--- config.mk ---
export PLATFORM = ihp-sg13g2
export DESIGN_NAME = lfsr_gen
export DESIGN_NICKNAME = d
export VERILOG_FILES = /design/src/rtl/lfsr_gen.sv
export SDC_FILE = /design/constraint.sdc
export NUM_CORES = 1
export LEC_CHECK = 0
export BUFFER_PORTS_ARGS = -buffer_cell sg13g2_buf_2
export CAP_MARGIN = 40
export CORE_AREA = 20 20 83 86
export CTS_CLUSTER_SIZE = 7
export DETAILED_ROUTE_END_ITERATION = 8
export DIE_AREA = 0 0 103 106
export PLACE_DENSITY = 0.3
export SLEW_MARGIN = 20
export SYNTH_ARGS = -nofsm -noshare
export SYNTH_HDL_FRONTEND = slang
export SYNTH_SLANG_ARGS = --single-unit
--- constraint.sdc ---
create_clock -name clk -period 0.8 [get_ports clk]
set_input_delay 0.16 -clock clk [delete_from_list [all_inputs] [get_ports clk]]
set_output_delay 0.16 -clock clk [all_outputs]
set_load 0.02 [all_outputs]
--- src/rtl/lfsr_gen.sv ---
// Parametrised Fibonacci LFSR with seed load, clock-enable stepping and zero-seed protection.
// Define LFSR_PERIOD_EN to build the period measurement (step_cnt, wrap, period, period_valid).
module lfsr_gen #(
  parameter int unsigned          WIDTH        = 4,
  parameter logic [WIDTH-1:0]     TAPS         = 4'b0011,
  parameter logic [WIDTH-1:0]     DEFAULT_SEED = 4'b0001
) (
  input  logic             clk,
  input  logic             rst,
  input  logic             load,
  input  logic [WIDTH-1:0] seed,
  input  logic             en,
  output logic [WIDTH-1:0] state,
  output logic             bit_out,
  output logic             seed_err,
  output logic             wrap,
  output logic [WIDTH-1:0] period,
  output logic             period_valid
);

  logic [WIDTH-1:0] state_q;
  logic [WIDTH-1:0] step_val;
  logic [WIDTH-1:0] load_val;
  logic             seed_zero;
  logic             fb;
  logic             seed_err_q;

  always_comb begin
    fb        = ^(state_q & TAPS);
    step_val  = {fb, state_q[WIDTH-1:1]};
    seed_zero = (seed == '0);
    load_val  = seed_zero ? DEFAULT_SEED : seed;
  end

  always_ff @(posedge clk) begin
    if (rst) begin
      state_q    <= DEFAULT_SEED;
      seed_err_q <= 1'b0;
    end else if (load) begin
      state_q    <= load_val;
      seed_err_q <= seed_zero;
    end else begin
      if (en) state_q <= step_val;
      seed_err_q <= 1'b0;
    end
  end

  assign state    = state_q;
  assign bit_out  = state_q[0];
  assign seed_err = seed_err_q;

`ifdef LFSR_PERIOD_EN
  logic [WIDTH-1:0] ref_seed;
  logic [WIDTH-1:0] step_cnt;
  logic [WIDTH-1:0] period_q;
  logic             period_valid_q;
  logic             wrap_q;
  logic             hit;
  logic             cnt_max;

  always_comb begin
    hit     = (step_val == ref_seed);
    cnt_max = &step_cnt;
  end

  // A saturated counter no longer represents a true length, so a late hit is ignored.
  always_ff @(posedge clk) begin
    if (rst) begin
      ref_seed       <= DEFAULT_SEED;
      step_cnt       <= '0;
      period_q       <= '0;
      period_valid_q <= 1'b0;
      wrap_q         <= 1'b0;
    end else if (load) begin
      ref_seed       <= load_val;
      step_cnt       <= '0;
      period_valid_q <= 1'b0;
      wrap_q         <= 1'b0;
    end else if (en) begin
      if (hit && !cnt_max) begin
        wrap_q         <= 1'b1;
        period_q       <= step_cnt + WIDTH'(1);
        period_valid_q <= 1'b1;
        step_cnt       <= '0;
      end else begin
        wrap_q <= 1'b0;
        if (!cnt_max) step_cnt <= step_cnt + WIDTH'(1);
      end
    end else begin
      wrap_q <= 1'b0;
    end
  end

  assign wrap         = wrap_q;
  assign period       = period_q;
  assign period_valid = period_valid_q;
`else
  assign wrap         = 1'b0;
  assign period       = '0;
  assign period_valid = 1'b0;
`endif

endmodule

==> impl_metrics.py <==
metrics = {
    "final_layout": {
        "layout_common_cells": "buf_2, tielo, dfrbpq_1, tiehi, nand2_1",
        "diodes": 0,
        "syn_to_final_growth_pct": 29.0,
        "fill_cells": 287,
        "layout_commonest_cell": "buf_2",
        "final_nets": 66,
        "final_util_pct": 19.5,
        "drive_gt1_share_pct": 33.3,
        "fin_cells": 57,
    },
    "placement": {
        "dp_cells": 53,
        "gp_congestion": 0.498,
        "io_buffers": 13,
        "dpl.hpwl_um": 1140,
    },
    "sta": {
        "tightest_slew_ns": 0.137,
        "maxSlewHeadroom_pct": 94.6,
        "setup_viol": 0,
        "finClkSkew_ns": 0.00167,
        "fanout_violations": 0,
        "hold_ws_ns": 0.190,
        "period_needed_ns": 0.651,
        "setup_tns_ns": 0,
        "timing.final.hold_violations": 0,
        "max_freq_mhz": 1540,
        "rsz0062_at_grt": "false",
        "fin_crit_sh_pct": 81.4,
        "drv_slew": 0,
    },
    "floorplan": {
        "die_h_um": 106,
        "well_tap_count": 0,
        "start_util_pct": 15.1,
        "core_area_um2": 3770,
        "ios": 20,
        "fp.dieW_um": 103,
        "dieArea_um2": 10900,
        "rows": 16,
    },
    "drt": {
        "wl_metal2_um": 608,
        "ant_nets": 0,
        "drtIter0Drc": 14,
        "num_vias": 252,
        "top_layer_used": "Metal4",
        "wl_um": 1340,
        "drc_errors": 0,
        "wl_metal4_um": 3,
        "wl_per_cell_um": 23.6,
        "viasPerCell": 4.42,
        "firstDrtPassIters": 3,
        "metal3_length_um": 731,
    },
    "run_status": {
        "run_status": "completed",
    },
    "synth": {
        "synth_area_um2": 570,
        "syn_area_per_cell_um2": 15.0,
        "syn_inst": 38,
        "seq_area_frac_synth_pct": 43.0,
        "synth_cell_types": 20,
        "yosysWarningCount": 1,
        "ys_ff_latch": 5,
    },
    "clocking": {
        "clockBufferDepth": 2,
        "cts_resized": 0,
        "numCtsBuffers": 3,
        "h-tree-depth": 1,
        "clkLatencyLatePin_ns": 0.14,
        "path_clk_slew_ns": 0.04,
        "root_buffer": "buf_2",
        "hold_buffers": 0,
        "postCtsSetupBuffers": 0,
        "cts_sinks": 5,
        "cts_tree": "built",
    },
    "critical_path": {
        "cp_cell_sequence": "buf_2",
        "endpoint_kind": "primary output",
        "required_ns": 0.64,
        "critPathMaxStageDelay_ns": 0.22,
        "cp_max_fo": 4,
        "slowest_stage": "dfrbpq_1",
        "crit_type": "flop to primary output",
        "cp.arrival_ns": 0.49,
        "path_delay_family": "flip-flops",
        "crit_buf_inv": 1,
        "cp-start-kind": "flop",
    },
    "run": {
        "cap_violations": 0,
    },
    "power": {
        "combPwrFrac_pct": 15.9,
        "switching_share_pct": 21.3,
        "p_leak_nw": 189,
        "p_int_w": 0.000467,
        "powerDensity_nw_per_um2": 809,
        "seq_power_share_pct": 60.4,
        "p_sw_w": 0.000127,
        "power_frac_clock_pct": 23.7,
        "ir_drop_mv": 2.99,
    },
    "global_route": {
        "overflow": 0,
        "grt_use_total_pct": 1.98,
        "grt_max_degree": 8,
        "grt_pass1_wl_um": 2080,
        "antenna_found_initial": 0,
        "grt_pass1_vias": 295,
    },
    "hold_path": {
        "hp-class": "primary input to flop",
    },
}
## cells in the mapped netlist, drive strengths merged
| cell | n | area [um^2] |
|---|---|---|
| and3 | 1 | 12.7 |
| inv | 3 | 29.0 |
| buf | 7 | 50.8 |
| nand3 | 1 | 9.07 |
| a21oi | 2 | 18.1 |
| tielo | 1 | 7.26 |
| nand2 | 4 | 29.0 |
| o21ai | 1 | 9.07 |
| nor2 | 2 | 14.5 |
| nor2b | 2 | 21.8 |
| a22oi | 1 | 10.8 |
| dfrbpq | 5 | 245 |
| nor3 | 2 | 25.4 |
| xnor2 | 1 | 14.5 |
| tiehi | 1 | 7.26 |
| nor4 | 1 | 10.9 |
| mux2 | 3 | 54.4 |
## layer usage
layer,up-vias,GRT usage (%)
Metal5,-,0
Metal4,0,0
Metal3,2,3.52
Metal2,103,4.55
Metal1,147,-
## kinds of logic (layout without fill, tap and decap cells)
| kind of cell | Yosys count | count (layout) | synth area share, % |
|---|---|---|---|
| other | 2 | 11 | 2.55 |
| xor gates and xnor gates | 1 | 1 | 2.55 |
| buffers and inverters | 10 | 20 | 14.0 |
| and+or+nand+nor | 13 | 13 | 21.7 |
| DFF | 5 | 5 | 43.0 |
| muxes | 3 | 3 | 9.55 |
| AOI/OAI and AO/OA | 4 | 4 | 6.68 |
## power groups by stage
stage                     Clock, W  Sequential (W)  Combinational (W)
after floorplan                  0        0.000369          0.0000532
after detailed placement         0        0.000363          0.0000946
after global routing      0.000157        0.000361           0.000107
after CTS                 0.000148        0.000359          0.0000953
final                     0.000141        0.000359          0.0000943
after global placement           0        0.000363          0.0000974
## cell type report
type                    instances  area [um^2]  area share (%)
tie cells                      11         79.8            10.9
flip-flops and latches          5          245            33.3
clock buffers                   3         27.2            3.70
inverters                       3         29.0            3.95
repair buffers                 13          118            16.0
multi-input cells              21          230            31.4
clock inverters                 1         5.44           0.741
## stage by stage
step / power (W) / setup slack, ns / instance area (um^2)
CTS: 0.000602 / 0.125 / 735
detailed placement: 0.000458 / 0.126 / 702
global route: 0.000625 / 0.0999 / 735
global placement: 0.000460 / 0.105 / 702
floorplan: 0.000422 / 0.201 / 635
finish: 0.000594 / 0.149 / 735
## path summary, 6_finish.rpt
path / start / end / slack, ns / depth (start not counted)
worst max-delay path: state[1]$_SDFFE_PP0P_ / state[1] / 0.15 / 1
worst min-delay path: rst / state[2]$_SDFFE_PP0P_ / 0.19 / 2
worst max register to register: state[1]$_SDFFE_PP0P_ / state[1]$_SDFFE_PP0P_ / 0.18 / 3
worst min register to register: state[0]$_SDFFE_PP1P_ / state[3]$_SDFFE_PP0P_ / 0.39 / 2
## sequential cells by signal, summed over array words and instances, names as in the netlist
signal,flops
state,4
seed_err,1
Power figures use the tool's default switching activity.
